`config.mk`:
```
export PLATFORM = asap7
export DESIGN_NAME = ufc_fifo_bridge
export DESIGN_NICKNAME = d
export VERILOG_FILES = /design/src/rtl/ufc_pkg.sv /design/src/rtl/ufc_pack_buf.sv /design/src/rtl/ufc_fifo_bridge.sv
export SDC_FILE = /design/constraint.sdc
export NUM_CORES = 1
export LEC_CHECK = 0
export ABC_AREA = 1
export BUFFER_PORTS_ARGS = -buffer_cell BUFx3_ASAP7_75t_R
export CAP_MARGIN = 25
export CORE_MARGIN = 0.75
export CORE_UTILIZATION = 42
export CORNER = TC
export CTS_CLUSTER_DIAMETER = 10
export DETAILED_ROUTE_END_ITERATION = 7
export HOLD_SLACK_MARGIN = 12.0
export PLACE_DENSITY = 0.61
export SLEW_MARGIN = 15
export SYNTH_ARGS = -nofsm -noshare
export SYNTH_HDL_FRONTEND = slang
export SYNTH_SLANG_ARGS = --single-unit
```
`constraint.sdc`:
```
# times in ps, capacitances in fF
create_clock -name AURORA_USER_CLK -period 410 [get_ports AURORA_USER_CLK]
set_input_delay 41 -clock AURORA_USER_CLK [delete_from_list [all_inputs] [get_ports AURORA_USER_CLK]]
set_output_delay 41 -clock AURORA_USER_CLK [all_outputs]
set_load 5 [all_outputs]
```
`src/rtl/ufc_pkg.sv`:
```
// Shared constants for the UFC FIFO bridge: TX FSM encoding, ERR bit layout
// and the TVALID stall limit.
package ufc_pkg;

  localparam logic [1:0] ST_IDLE = 2'd0;
  localparam logic [1:0] ST_FILL = 2'd1;
  localparam logic [1:0] ST_REQ  = 2'd2;
  localparam logic [1:0] ST_SEND = 2'd3;

  localparam int ERR_FULL_BIT  = 0;
  localparam int ERR_STALL_BIT = 1;

  localparam int               STALL_W     = 11;
  localparam logic [STALL_W-1:0] STALL_LIMIT = 11'd1024;

  // Index width that never collapses to zero bits for single-entry arrays.
  function automatic int clog2_min1(input int v);
    return (v <= 2) ? 1 : $clog2(v);
  endfunction

endpackage

```
`src/rtl/ufc_pack_buf.sv`:
```
// Word-addressed pack buffer for one UFC message, read back one beat at a time.
// Slot w lands in beat w/WPB at lane w%WPB; clearing zeroes every slot.
module ufc_pack_buf
  import ufc_pkg::*;
#(
  parameter int FIFO_DATA_WIDTH   = 32,
  parameter int AURORA_DATA_WIDTH = 64,
  parameter int MAX_BEATS         = 4,
  localparam int WPB       = AURORA_DATA_WIDTH / FIFO_DATA_WIDTH,
  localparam int MAX_WORDS = MAX_BEATS * WPB,
  localparam int SLOT_W    = clog2_min1(MAX_WORDS),
  localparam int BEAT_W    = clog2_min1(MAX_BEATS)
) (
  input  logic                         clk_i,
  input  logic                         clr_i,
  input  logic                         wr_en_i,
  input  logic [SLOT_W-1:0]            wr_slot_i,
  input  logic [FIFO_DATA_WIDTH-1:0]   wr_data_i,
  input  logic [BEAT_W-1:0]            rd_beat_i,
  output logic [AURORA_DATA_WIDTH-1:0] rd_data_o
);

  logic [FIFO_DATA_WIDTH-1:0] slot_q [MAX_WORDS];

  // NOTE: the slot array has no reset branch; the owner pulses clr_i (also
  // during reset) so unused lanes of a short last beat read back as zero.
  always_ff @(posedge clk_i) begin
    for (int w = 0; w < MAX_WORDS; w++) begin
      if (clr_i) begin
        slot_q[w] <= '0;
      end else if (wr_en_i && (int'(wr_slot_i) == w)) begin
        slot_q[w] <= wr_data_i;
      end
    end
  end

  always_comb begin
    rd_data_o = '0;
    for (int w = 0; w < MAX_WORDS; w++) begin
      if ((w / WPB) == int'(rd_beat_i)) begin
        rd_data_o[(w % WPB)*FIFO_DATA_WIDTH +: FIFO_DATA_WIDTH] = slot_q[w];
      end
    end
  end

endmodule

```
`src/rtl/ufc_fifo_bridge.sv`:
```
// Bridges an Aurora UFC link to a pair of word FIFOs: RX beats pass straight
// through, TX words are packed into UFC messages and flushed when full or idle.
module ufc_fifo_bridge
  import ufc_pkg::*;
#(
  parameter int FIFO_DATA_WIDTH   = 32,
  parameter int AURORA_DATA_WIDTH = 64,
  parameter int MAX_BEATS         = 4,
  parameter int FLUSH_TIMEOUT     = 16
) (
  input  logic                           AURORA_USER_CLK,
  input  logic                           RESET,
  output logic                           AURORA_TX_REQ,
  output logic [7:0]                     AURORA_TX_MS,
  input  logic                           AURORA_TX_TREADY,
  output logic [AURORA_DATA_WIDTH-1:0]   AURORA_TX_TDATA,
  output logic                           AURORA_TX_TVALID,
  input  logic [AURORA_DATA_WIDTH-1:0]   AURORA_RX_TDATA,
  input  logic [AURORA_DATA_WIDTH/8-1:0] AURORA_RX_TKEEP,
  input  logic                           AURORA_RX_TVALID,
  output logic                           FIFO_CLK,
  output logic [AURORA_DATA_WIDTH-1:0]   TX_FIFO_Q,
  output logic [5:0]                     TX_FIFO_NWORDS,
  output logic                           TX_FIFO_WREN,
  input  logic                           TX_FIFO_FULL,
  input  logic [FIFO_DATA_WIDTH-1:0]     RX_FIFO_Q,
  output logic                           RX_FIFO_RDEN,
  input  logic                           RX_FIFO_EMPTY,
  input  logic                           ERR_CLR,
  output logic [1:0]                     ERR,
  output logic [15:0]                    MSG_CNT
);

  localparam int WPB       = AURORA_DATA_WIDTH / FIFO_DATA_WIDTH;
  localparam int BPW       = FIFO_DATA_WIDTH / 8;
  localparam int MAX_WORDS = MAX_BEATS * WPB;
  localparam int CNT_W     = $clog2(MAX_WORDS + 1);
  localparam int IDLE_W    = $clog2(FLUSH_TIMEOUT + 1);
  localparam int SLOT_W    = clog2_min1(MAX_WORDS);
  localparam int BEAT_W    = clog2_min1(MAX_BEATS);
  localparam logic [CNT_W-1:0]  MAX_WORDS_C = CNT_W'(MAX_WORDS);
  localparam logic [IDLE_W-1:0] IDLE_MAX    = IDLE_W'(FLUSH_TIMEOUT);

  logic [1:0]         state_q, state_d;
  logic [CNT_W-1:0]   count_q, count_d;
  logic [IDLE_W-1:0]  idle_q, idle_d;
  logic [BEAT_W-1:0]  beat_q, beat_d, last_beat;
  logic               tvalid_q, tvalid_d;
  logic [7:0]         ms_q, ms_d;
  logic [15:0]        msg_cnt_q, msg_cnt_d;
  logic [STALL_W-1:0] stall_q, stall_d;
  logic [1:0]         err_q, err_d, err_set;
  logic               buf_clr;
  logic               rden;

  // RX path is a pure passthrough; word count is ceil(kept bytes / bytes per word).
  assign FIFO_CLK     = AURORA_USER_CLK;
  assign TX_FIFO_Q    = AURORA_RX_TDATA;
  assign TX_FIFO_WREN = AURORA_RX_TVALID;

  always_comb begin
    int ones;
    ones = 0;
    for (int i = 0; i < AURORA_DATA_WIDTH/8; i++) ones += int'(AURORA_RX_TKEEP[i]);
    TX_FIFO_NWORDS = 6'((ones + BPW - 1) / BPW);
  end

  assign rden = !RESET && (state_q == ST_FILL) && !RX_FIFO_EMPTY && (count_q < MAX_WORDS_C);
  assign RX_FIFO_RDEN     = rden;
  assign last_beat        = BEAT_W'((int'(count_q) + WPB - 1) / WPB - 1);
  assign AURORA_TX_REQ    = (state_q == ST_REQ);
  assign AURORA_TX_MS     = ms_q;
  assign AURORA_TX_TVALID = tvalid_q;
  assign MSG_CNT          = msg_cnt_q;
  assign ERR              = err_q;

  // NOTE: every next-state variable takes its held value first, so no path
  // through the case statement can leave one unassigned and infer a latch.
  always_comb begin
    state_d   = state_q;
    count_d   = count_q;
    idle_d    = idle_q;
    beat_d    = beat_q;
    tvalid_d  = tvalid_q;
    ms_d      = ms_q;
    msg_cnt_d = msg_cnt_q;
    buf_clr   = 1'b0;
    case (state_q)
      ST_IDLE: begin
        if (!RX_FIFO_EMPTY) begin
          state_d = ST_FILL;
          count_d = '0;
          idle_d  = '0;
          beat_d  = '0;
          buf_clr = 1'b1;
        end
      end
      ST_FILL: begin
        if (rden) begin
          count_d = count_q + 1'b1;
          idle_d  = '0;
        end else if (idle_q != IDLE_MAX) begin
          idle_d = idle_q + 1'b1;
        end
        // Leave on the same edge that fills the buffer or expires the timer.
        if ((count_d == MAX_WORDS_C) || ((count_d != '0) && (idle_d == IDLE_MAX))) begin
          state_d = ST_REQ;
          ms_d    = 8'(int'(count_d) * BPW - 1);
        end
      end
      ST_REQ: begin
        state_d  = ST_SEND;
        tvalid_d = 1'b1;
        beat_d   = '0;
      end
      ST_SEND: begin
        if (AURORA_TX_TREADY) begin
          if (beat_q == last_beat) begin
            state_d   = ST_IDLE;
            tvalid_d  = 1'b0;
            msg_cnt_d = msg_cnt_q + 1'b1;
          end else begin
            beat_d = beat_q + 1'b1;
          end
        end
      end
      default: state_d = ST_IDLE;
    endcase
  end

  // Sticky errors: a set in the same cycle as ERR_CLR survives the clear.
  always_comb begin
    stall_d = '0;
    if (tvalid_q && !AURORA_TX_TREADY) begin
      stall_d = (stall_q == STALL_LIMIT) ? stall_q : stall_q + 1'b1;
    end
    err_set                = '0;
    err_set[ERR_FULL_BIT]  = TX_FIFO_WREN && TX_FIFO_FULL;
    err_set[ERR_STALL_BIT] = tvalid_q && !AURORA_TX_TREADY && (stall_q == STALL_LIMIT - 1'b1);
    err_d                  = (ERR_CLR ? 2'b00 : err_q) | err_set;
  end

  // NOTE: non-blocking assignments make every flop load from pre-edge values,
  // independent of the order the statements appear in.
  always_ff @(posedge AURORA_USER_CLK) begin
    if (RESET) begin
      state_q   <= ST_IDLE;
      count_q   <= '0;
      idle_q    <= '0;
      beat_q    <= '0;
      tvalid_q  <= 1'b0;
      ms_q      <= '0;
      msg_cnt_q <= '0;
      stall_q   <= '0;
      err_q     <= '0;
    end else begin
      state_q   <= state_d;
      count_q   <= count_d;
      idle_q    <= idle_d;
      beat_q    <= beat_d;
      tvalid_q  <= tvalid_d;
      ms_q      <= ms_d;
      msg_cnt_q <= msg_cnt_d;
      stall_q   <= stall_d;
      err_q     <= err_d;
    end
  end

  ufc_pack_buf #(
    .FIFO_DATA_WIDTH  (FIFO_DATA_WIDTH),
    .AURORA_DATA_WIDTH(AURORA_DATA_WIDTH),
    .MAX_BEATS        (MAX_BEATS)
  ) u_pack_buf (
    .clk_i    (AURORA_USER_CLK),
    .clr_i    (buf_clr | RESET),
    .wr_en_i  (rden),
    .wr_slot_i(SLOT_W'(count_q)),
    .wr_data_i(RX_FIFO_Q),
    .rd_beat_i(beat_q),
    .rd_data_o(AURORA_TX_TDATA)
  );

endmodule

```
# Word level (Yosys, flattened, before mapping)
# Memories as Yosys holds them, arrays and structs flattened.
# Cells that the tools add are included.
[op_classes]
n_addsub = 20
order_cmp = 1
eq_ne = 24
n_mux = 66
bitwise = 13
n_reduce_logical = 34
[ops]
columns = ["op", "n"]
rows = [
  ["2-to-1 mux 32 bit", 16],
  ["2-to-1 mux 1 bit", 30],
  ["2-to-1 mux 5 bit", 4],
  ["adder 16 x 1 -> 16 bit (second input constant)", 1],
  ["2-to-1 mux 2 bit", 8],
  ["logical AND 1 bit", 15],
  ["equality test 3 bit (second input constant)", 4],
  ["2-to-1 mux 4 bit", 3],
  ["adder 11 x 1 -> 11 bit (second input constant)", 1],
  ["equality test 11 x 10 -> 1 bit (second input constant)", 1],
  ["equality test 11 bit (second input constant)", 1],
  ["case mux 5 bit (2 select lines)", 1],
  ["subtractor 9 x 1 -> 10 bit (second input constant)", 1],
  ["adder 8 x 3 -> 9 bit (second input constant)", 1],
  ["OR 1 bit", 9],
  ["adder 7 x 1 -> 8 bit", 1],
  ["!= test 2 bit (second input constant)", 4],
  ["case mux 2 bit (4 select lines)", 1],
  ["case mux 4 bit (2 select lines)", 1],
  ["AND reduction 4 bit", 2],
  ["adder 6 x 1 -> 7 bit", 1],
  ["subtractor 6 x 1 -> 7 bit (second input constant)", 1],
  ["adder 5 x 1 -> 6 bit", 1],
  ["adder 6 x 1 -> 6 bit", 1],
  ["other kinds (38)", 49],
]
[totals]
regBits = 51
ram_bits = 256
input_bits = 111
output_inout_bits = 165
wordCells = 168
memories = 1
[memory_table]
columns = ["memory", "words", "width", "read_ports", "rd_clocked_by_memory_dff", "wr", "line_no", "source"]
rows = [
  ["u_pack_buf.slot_q", 8, 32, 8, 0, 8, "ufc_pack_buf.sv:23", "logic [FIFO_DATA_WIDTH-1:0] slot_q [MAX_WORDS];"],
]

# Longest topological paths before layout
# Gate-level depths: netlist of run 1.
[logic_depth]
ltp_word = 12
depth_mapped = 12
depth_no_buf = 11

# Modules after synthesis
# From an unflattened synthesis of run 1, not the netlist that was laid out.
[unflattened]
cells_unflattened = 2076
area_unflattened_um2 = 281.511
[modules_own_cells]
columns = ["mod", "n_inst", "cells_per_inst", "area_per_inst_um2", "seq_area_each_um2"]
rows = [
  ["ufc_pack_buf", 1, 1637, 230.583, 74.650],
  ["ufc_fifo_bridge", 1, 439, 50.928, 14.288],
]

==> flow_metrics.py, run 1 <==
metrics = {
    "die": {
        "die_h_um": 23.21,
        "die_w_um": 23.21,
        "io_pins": 276,
        "core-area_um2": 467.7,
        "initial_core_util_pct": 42.31,
        "dieArea_um2": 538.5,
        "rows": 80,
    },
    "cts": {
        "cts_tree": "done",
        "cts_buffers": 19,
        "htreeDepth": 1,
        "root_buffer": "BUFx8",
        "clkTransAtPathRegs_ps": 17,
        "cts.path.max_buffers": 3,
        "clock_latency_ps": 93,
    },
    "critical_path": {
        "cpPeakStageDelay_ps": 79,
        "path_cells": "AND2x6 > BUFx4f > AO22x1 > AO221x1 > BUFx3",
        "critPathSlowestCell": "DFFHQNx2",
        "cp-start-kind": "register",
        "cp-end-kind": "output port",
        "worstPathRequired_ps": 369,
        "crit_fanout": 21,
        "crit_arrival_ps": 356,
        "critPathTopFamily": "flip-flops",
        "crit_buf_inv": 2,
        "path_class": "register to output port",
    },
    "layout": {
        "regArea_um2": 88.97,
        "area_growth_pct": 10.60,
        "multi_input_comb_area_um2": 80.64,
        "final_nets": 1728,
        "fin_cells": 1788,
        "final_util_pct": 46.79,
        "fillerInstances": 2399,
        "final_area_um2": 218.8,
        "drive_gt1_share_pct": 25.98,
        "n_antenna_cell": 0,
    },
    "sta": {
        "tightestPinTransition_ps": 148.4,
        "fin_skew_ps": 9.528,
        "slew-limit-headroom_pct": 53.62,
        "grt_setup_unrepaired": "no",
        "finalSetupViolCount": 0,
        "period_share_pct": 96.83,
        "timing.fmax_ghz": 2.519,
        "holdWs_ps": 14.12,
        "timing.final.crit_period_ps": 397.0,
        "timing.final.hold_violations": 0,
        "slew_violations": 0,
    },
    "grt": {
        "grt_use_total_pct": 10.65,
        "overflow": 0,
        "grt_pass1_vias": 13050,
        "grt_max_degree": 65,
        "grt_pass1_wl_um": 7289,
    },
    "routing": {
        "drt-total-wl_um": 4924,
        "dr.pass1.iters": 4,
        "wl_per_cell_um": 2.754,
        "ant_nets": 0,
        "vias_per_cell": 8.270,
        "drc_errors": 0,
        "via_count": 14790,
        "drt-initial-drc-count": 344,
    },
    "synth": {
        "ys_async_sr_fraction_pct": 0,
        "ys_ff_latch": 305,
        "synthCells": 1528,
        "syn_avg_cell_area_um2": 0.1295,
        "yosysUniqueCellTypes": 34,
        "synth_seq_area_share_pct": 44.95,
        "synth_area_um2": 197.9,
        "yosys_warnings": 1,
        "ys.flop_type": "DFFHQNx1",
    },
    "placement": {
        "dp_hpwl_um": 2985,
        "finalWeightedCongestion": 0.5461,
        "portBuffers": 143,
        "dpl_cell_area_um2": 203.8,
        "placedCellCount": 1670,
    },
    "power": {
        "power.density_mw_per_mm2": 8662,
        "leakage_uw": 0.2098,
        "irDropWorstVdd_mv": 5.142,
    },
    "outcome": {
        "status": "finished clean",
    },
    "job": {
        "maxCapViolCount": 0,
    },
    "min_path": {
        "hold_path_class": "primary input to register",
    },
}
==> stage by stage <==
stage	setup slack (ps)	total power [uW]	setup TNS, ps
CTS	-12.95	1902	-14.95
finish	13.00	1896	0
detailed placement	22.49	1183	0
floorplan	84.00	1154	0
global route	1.184	1938	0
global placement	30.38	1183	0
==> worst min-delay path: stages <==
cell and delay, ps:
BUFx3 12, INVx1 14, AND3x1 31, AND3x1 21
==> metal layers <==
metal	GRT usage (%)	wire length, um	part of all wire, %	vias to the layer above
M2	24.96	1853	38	8115
M1	-	-	-	5445
M7	0	1	0.020	-
M4	3.167	563	11	245
M3	21.11	2296	47	952
M6	0.1395	4	0.081	2
M5	2.770	205	4.2	28
==> report_power, final <==
part	internal (uW)	switching [uW]
Sequential	902	9.97
Combinational	85.8	161
Clock	392	344
Total	1380	515
==> cell type report <==
cell class              instances  share of cell area [%]
well taps                     160                   2.132
tie cells                       4                 0.07995
flip-flops and latches        305                   40.65
inverters                     326                   6.576
clock buffers                  29                   3.398
clock inverters                 6                  0.4863
multi-input cells             704                   36.85
repair buffers                254                   9.827
==> kinds of logic after synthesis <==
| family | synth area share, % |
|---|---|
| fa+ha+maj | 0.3389 |
| other cells | 0.02210 |
| flops | 44.95 |
| compound gates | 30.50 |
| buf+inv | 14.42 |
| xor+xnor | 1.459 |
| simple gates | 8.319 |
==> path summary, 6_finish.rpt <==
path / depth (start not counted) / end / startpoint / slack, ps
hold / removal: 4 / stall_q[1] / AURORA_TX_TREADY / 14
hold reg to reg: 1 / AURORA_TX_MS[1] / AURORA_TX_MS[1] / 55
setup / recovery: 5 / AURORA_TX_TDATA[60] / beat_q[0] / 13
setup reg to reg: 12 / AURORA_TX_MS[2] / state_q[1] / 24
==> what timing repair did <==
action | 4_1_cts | 5_1_grt
endpoints found under the setup margin | 19 | 59
hold buffers | 76 | 0
pin swaps | 1 | 1
resized for setup | 2 | 11
setup buffers | 1 | 7
endpoints found under the hold margin | 269 | 0
==> registers in the layout (all words and copies together) (netlist names) <==
| register | flops |
|---|---|
| ERR | 2 |
| MSG_CNT | 16 |
| u_pack_buf.slot_q | 256 |
| beat_q | 2 |
| stall_q | 11 |
| count_q | 4 |
| idle_q | 5 |
| AURORA_TX_MS | 6 |
| AURORA_TX_TVALID | 1 |
| state_q | 2 |
==> cells in the final DEF (no fill, tap or decap), types with 26 or more instances in the layout <==
master	instances
AND2x2	26
AND3x1	28
AO21x1	74
AO22x1	96
AO32x1	230
BUFx2	80
BUFx3	170
DFFHQNx1	303
INVx1	321
NAND2x1	38
NOR2x1	45
OA22x2	56
==> synth_stat cells (27+ instances only) <==
cell,count,area share (%)
DFFHQNx1,305,45
AO21x1,74,3.3
NAND2x1,38,1.7
AND2x2,27,1.2
AND3x1,28,1.2
OA22x2,56,4.1
BUFx2,188,6.9
INVx1,323,7.1
AO32x1,230,14
AO22x1,96,6.4
NOR2x1,46,2.0
(Power assumes the default switching activity.)
==> run 2, diff against run 1 <==
--- a/config.mk
+++ b/config.mk
@@ -14,6 +14,7 @@
 export CTS_CLUSTER_DIAMETER = 10
 export DETAILED_ROUTE_END_ITERATION = 7
 export HOLD_SLACK_MARGIN = 12.0
+export MAX_ROUTING_LAYER = M5
 export PLACE_DENSITY = 0.61
 export SLEW_MARGIN = 15
 export SYNTH_ARGS = -nofsm -noshare
==> constraint.sdc (replaced) <==
# times in ps, capacitances in fF
create_clock -name AURORA_USER_CLK -period 410 [get_ports AURORA_USER_CLK]
set_input_delay 20.5 -clock AURORA_USER_CLK [delete_from_list [all_inputs] [get_ports AURORA_USER_CLK]]
set_output_delay 20.5 -clock AURORA_USER_CLK [all_outputs]
set_load 5 [all_outputs]
==> flow_metrics.py, run 2 (synthesized netlist as in run 1, its figures left out) <==
metrics = {
    "critical_path": {
        "crit_fanout": 65,
        "cp-startpoint": "beat_q[0]",
        "r2r-start": "count_q[3]",
        "crit_arrival_ps": 375,
        "path_class": "register to output port",
        "cp-start-kind": "register",
        "critPathSlowestCell": "DFFHQNx1",
        "cpPeakStageDelay_ps": 77,
        "r2r.worst_path.cells": 9,
        "endpoint": "AURORA_TX_TDATA[60]",
        "path_cells": "NOR2x1 > BUFx5 > AO22x1 > AO221x1 > BUFx3",
        "reg2reg_to": "u_pack_buf.slot_q[0][71]",
        "r2r_slack_ps": 29,
        "cp-end-kind": "output port",
        "worstPathRequired_ps": 390,
    },
    "sta": {
        "period_share_pct": 96.57,
        "timing.final.hold_violations": 0,
        "timing.fmax_ghz": 2.526,
        "slew_violations": 0,
        "timing.final.crit_period_ps": 395.9,
        "finalSetupViolCount": 0,
        "fin_setup_tns_ps": 0,
        "slew-limit-headroom_pct": 60.54,
        "fin_skew_ps": 7.539,
        "tightestPinTransition_ps": 126.3,
        "grt_setup_unrepaired": "no",
    },
    "grt": {
        "grt_use_total_pct": 14.25,
        "grt_max_degree": 66,
        "grt_pass1_wl_um": 7513,
        "grt_pass1_vias": 13690,
        "overflow": 0,
    },
    "routing": {
        "via_count": 14960,
        "drt-initial-drc-count": 380,
        "vias_per_cell": 8.051,
        "ant_nets": 0,
        "drt-total-wl_um": 5025,
        "wl_per_cell_um": 2.705,
        "dr.pass1.iters": 4,
        "drc_errors": 0,
    },
    "layout": {
        "final_cell_mix": "INVx1 (321), DFFHQNx1 (305), AO32x1 (230)",
        "area_growth_pct": 12.85,
        "mostFrequentLayoutCell": "INVx1",
        "drive_gt1_share_pct": 28.86,
        "final_nets": 1800,
        "largest_register_ffs": 256,
        "fillerInstances": 2471,
        "n_antenna_cell": 0,
        "regMostFlops": "u_pack_buf.slot_q",
    },
    "die": {
        "rows": 80,
        "die_h_um": 23.21,
        "core-area_um2": 467.7,
        "io_pins": 276,
        "die_w_um": 23.21,
        "dieArea_um2": 538.5,
        "initial_core_util_pct": 42.31,
    },
    "placement": {
        "portBuffers": 143,
        "finalWeightedCongestion": 0.5875,
        "dp_hpwl_um": 3017,
    },
    "power": {
        "power.density_mw_per_mm2": 8434,
        "seq_power_share_pct": 48.4,
        "power.switching_uw": 510.0,
        "irDropWorstVdd_mv": 4.529,
        "p_comb_share_pct": 13.8,
        "power.internal_uw": 1373,
        "pwr-share-clk_pct": 37.7,
        "switching_share_pct": 27.08,
        "finalPower_uw": 1883,
        "leakage_uw": 0.2153,
    },
    "min_path": {
        "min-delay-start": "RX_FIFO_Q[23]",
        "hold_path_class": "primary input to register",
    },
    "cts": {
        "cts.path.max_buffers": 3,
        "htreeDepth": 1,
        "cts_tree": "done",
        "cts_buffers": 19,
        "clock_latency_ps": 88,
        "root_buffer": "BUFx8",
        "clkTransAtPathRegs_ps": 17,
    },
    "outcome": {
        "status": "finished clean",
    },
    "job": {
        "maxCapViolCount": 0,
    },
}
run 2: critical path: cells and delay by family, from the launching register on:
family	cells	cell delay [ps]
AOI/OAI and AO/OA	2	81
buffers and inverters	2	91
and+or+nand+nor	1	29
DFF	1	77
run 2: cell type report:
| type | count | area [um2] | share of cell area (%) |
|---|---|---|---|
| sequential | 305 | 88.94 | 39.83 |
| multi-input combinational | 704 | 80.48 | 36.04 |
| timing repair buffer | 326 | 26.59 | 11.91 |
| inverter | 326 | 14.39 | 6.444 |
| clock buffer | 26 | 7.042 | 3.154 |
| tap | 160 | 4.666 | 2.089 |
| clock inverter | 7 | 1.021 | 0.4570 |
| tie | 4 | 0.1750 | 0.07835 |
run 2: per-stage QoR:
stage          area, um2  instances  hold slack, ps  worst slack, ps  util, %
6_report           223.3       1858           16.29            14.08    47.74
5_1_grt            223.3       1858           13.09            1.878    47.74
4_1_cts            222.8       1854           12.06            2.113    47.64
3_5_place_dp       203.9       1672           39.59            33.69    43.59
3_3_place_gp       203.9       1672           39.59            41.07    43.59
2_1_floorplan      198.0       1531           29.60            86.18        -
run 2: worst min-delay path by stage:
stage          slack [ps]                        end  cells past startpoint
6_report               16   u_pack_buf.slot_q[0][23]                      5
4_1_cts                12   u_pack_buf.slot_q[1][55]                      5
2_1_floorplan          30   u_pack_buf.slot_q[0][11]                      1
3_3_place_gp           40                   FIFO_CLK                      1
3_5_place_dp           40                   FIFO_CLK                      1
5_1_grt                13  u_pack_buf.slot_q[0][124]                      5
run 2: what timing repair did:
| item | in CTS | in global routing |
|---|---|---|
| hold endpoints to repair | 279 | 0 |
| resized for setup | 1 | 4 |
| pin swaps | 0 | 1 |
| setup buffers | 0 | 4 |
| hold buffers | 150 | 0 |
| endpoints found under the setup margin | 3 | 10 |
run 2: power by group through the flow:
stage	sequential, uW	clock (uW)	combinational (uW)
final	912	711	261
after global routing	910	743	272
after CTS	913	718	258
after detailed placement	942	9.84	235
after global placement	942	9.84	234
after floorplan	939	8.63	206
run 2: routing by layer:
metal | global-route usage [%] | part of all wire (%) | wire length (um)
M3 | 22.59 | 48 | 2413
M2 | 25.59 | 37 | 1878
M7 | - | 0 | 0
M4 | 2.993 | 11 | 560
M5 | 2.081 | 3.4 | 173
M6 | - | 0 | 0
==> run 3, diff against run 2 <==
--- a/config.mk
+++ b/config.mk
@@ -11,11 +11,12 @@
 export CORE_MARGIN = 0.75
 export CORE_UTILIZATION = 42
 export CORNER = TC
+export CTS_BUF_LIST = BUFx2_ASAP7_75t_R BUFx4_ASAP7_75t_R BUFx8_ASAP7_75t_R
 export CTS_CLUSTER_DIAMETER = 10
 export DETAILED_ROUTE_END_ITERATION = 7
 export HOLD_SLACK_MARGIN = 12.0
 export MAX_ROUTING_LAYER = M5
-export PLACE_DENSITY = 0.61
+export PLACE_DENSITY = 0.67
 export SLEW_MARGIN = 15
 export SYNTH_ARGS = -nofsm -noshare
 export SYNTH_HDL_FRONTEND = slang
==> constraint.sdc (replaced) <==
# times in ps, capacitances in fF
create_clock -name AURORA_USER_CLK -period 410 [get_ports AURORA_USER_CLK]
set_input_delay 0 -clock AURORA_USER_CLK [delete_from_list [all_inputs] [get_ports AURORA_USER_CLK]]
set_output_delay 0 -clock AURORA_USER_CLK [all_outputs]
set_load 5 [all_outputs]
==> flow_metrics.py, run 3 (synthesized netlist as in run 1, its figures left out) <==
metrics = {
    "die": {
        "die_h_um": 23.21,
        "initial_core_util_pct": 42.31,
        "dieArea_um2": 538.5,
        "rows": 80,
        "io_pins": 276,
        "die_w_um": 23.21,
        "core-area_um2": 467.7,
    },
    "routing": {
        "via_count": 16160,
        "wl_m3_um": 2453,
        "wl_per_cell_um": 2.476,
        "vias_per_cell": 7.863,
        "drt-initial-drc-count": 469,
        "wirelength_m2_um": 1818,
        "top_layer": "M5",
        "drc_errors": 0,
        "dr_wl_m4_um": 632,
        "dr.pass1.iters": 4,
        "drt-total-wl_um": 5088,
        "ant_nets": 0,
    },
    "outcome": {
        "status": "finished with violations",
        "violations": "negative setup slack",
    },
    "layout": {
        "area_growth_pct": 19.65,
        "final_nets": 1987,
        "largest_register_ffs": 256,
        "n_antenna_cell": 0,
        "mostFrequentLayoutCell": "BUFx2",
        "final_cell_mix": "BUFx2 (329), INVx1 (321), DFFHQNx1 (305)",
        "drive_gt1_share_pct": 36.20,
        "fillerInstances": 2412,
        "final_util_pct": 50.62,
        "regMostFlops": "u_pack_buf.slot_q",
    },
    "power": {
        "leakage_uw": 0.2262,
        "power.density_mw_per_mm2": 8326,
        "irDropWorstVdd_mv": 4.548,
    },
    "cts": {
        "clkTransAtPathRegs_ps": 16,
        "cts_tree": "done",
        "clock_latency_ps": 105,
    },
    "critical_path": {
        "cp-end-kind": "output port",
        "crit_arrival_ps": 410,
        "worstPathRequired_ps": 410,
        "crit_fanout": 34,
        "path_class": "register to output port",
        "cp-start-kind": "register",
    },
    "sta": {
        "finalSetupViolCount": 1,
        "period_share_pct": 100.1,
        "grt_setup_unrepaired": "yes",
        "slew-limit-headroom_pct": 56.07,
        "timing.final.crit_period_ps": 410.3,
        "fin_skew_ps": 4.985,
        "holdWs_ps": 14.79,
        "slew_violations": 0,
        "timing.final.hold_violations": 0,
        "setup_slack_ps": -0.2868,
        "tightestPinTransition_ps": 140.6,
        "timing.fmax_ghz": 2.437,
    },
    "min_path": {
        "hold_path_class": "primary input to register",
    },
    "grt": {
        "grt_pass1_vias": 14980,
        "grt_max_degree": 65,
        "overflow": 0,
        "grt_use_total_pct": 14.63,
        "grt_pass1_wl_um": 7743,
    },
    "placement": {
        "finalWeightedCongestion": 0.5906,
        "portBuffers": 143,
        "dp_hpwl_um": 2924,
    },
    "job": {
        "maxCapViolCount": 0,
    },
}
run 3: repair_timing:
| action | CTS | global route |
|---|---|---|
| endpoints found under the hold margin | 364 | 0 |
| pin swaps | 1 | 0 |
| hold buffers | 320 | 0 |
| resized for setup | 1 | 0 |
| setup endpoints to repair | 2 | 37 |
| gates cloned | 0 | 0 |
| setup buffers | 2 | 0 |
run 3: metrics by stage:
stage	TNS, ps	setup WS [ps]	cells	instance area [um2]	power [uW]
6_report	-0.2868	-0.2868	2055	236.8	1971
5_1_grt	-134.2	-9.440	2055	236.8	2019
4_1_cts	0	2.093	2055	236.8	1976
3_5_place_dp	0	26.06	1669	203.6	1181
3_3_place_gp	0	30.65	1669	203.6	1179
2_1_floorplan	0	86.18	1531	198.0	1154
run 3: report_power, final:
part	leakage (uW)	switching, uW	internal, uW
registers	0.0668	9.97	906
clock network	0.0128	322	433
logic	0.147	187	113
total	0.226	519	1450
run 3: final cells by class:
type	instances	area, um2	share of cell area, %
flip-flops and latches	305	88.94	37.56
multi-input cells	704	80.37	33.94
repair buffers	491	38.49	16.26
inverters	326	14.39	6.078
clock buffers	59	9.317	3.935
well taps	160	4.666	1.971
clock inverters	6	0.4228	0.1786
tie cells	4	0.1750	0.07390
run 3: layer usage:
| metal | global-route usage [%] | vias to the layer above |
|---|---|---|
| M1 | - | 5972 |
| M4 | 3.181 | 242 |
| M3 | 22.84 | 1239 |
| M6 | - | 0 |
| M7 | - | - |
| M2 | 25.94 | 8705 |
| M5 | 2.830 | 0 |
run 3: path summary, 6_finish.rpt:
check             startpoint                       end  slack, ps  depth (start not counted)
max reg2reg       state_q[1]           AURORA_TX_MS[3]         31                         12
min            RX_FIFO_Q[15]  u_pack_buf.slot_q[1][79]         15                          7
min reg2reg  AURORA_TX_MS[1]           AURORA_TX_MS[1]         54                          1
max                beat_q[0]       AURORA_TX_TDATA[42]       -0.3                          5
run 3: critical path, stage by stage (launching register included):
cell and delay, ps:
DFFHQNx1 73, AND2x2 75, BUFx6f 52, AO22x1 37, OA22x2 27, BUFx3 25
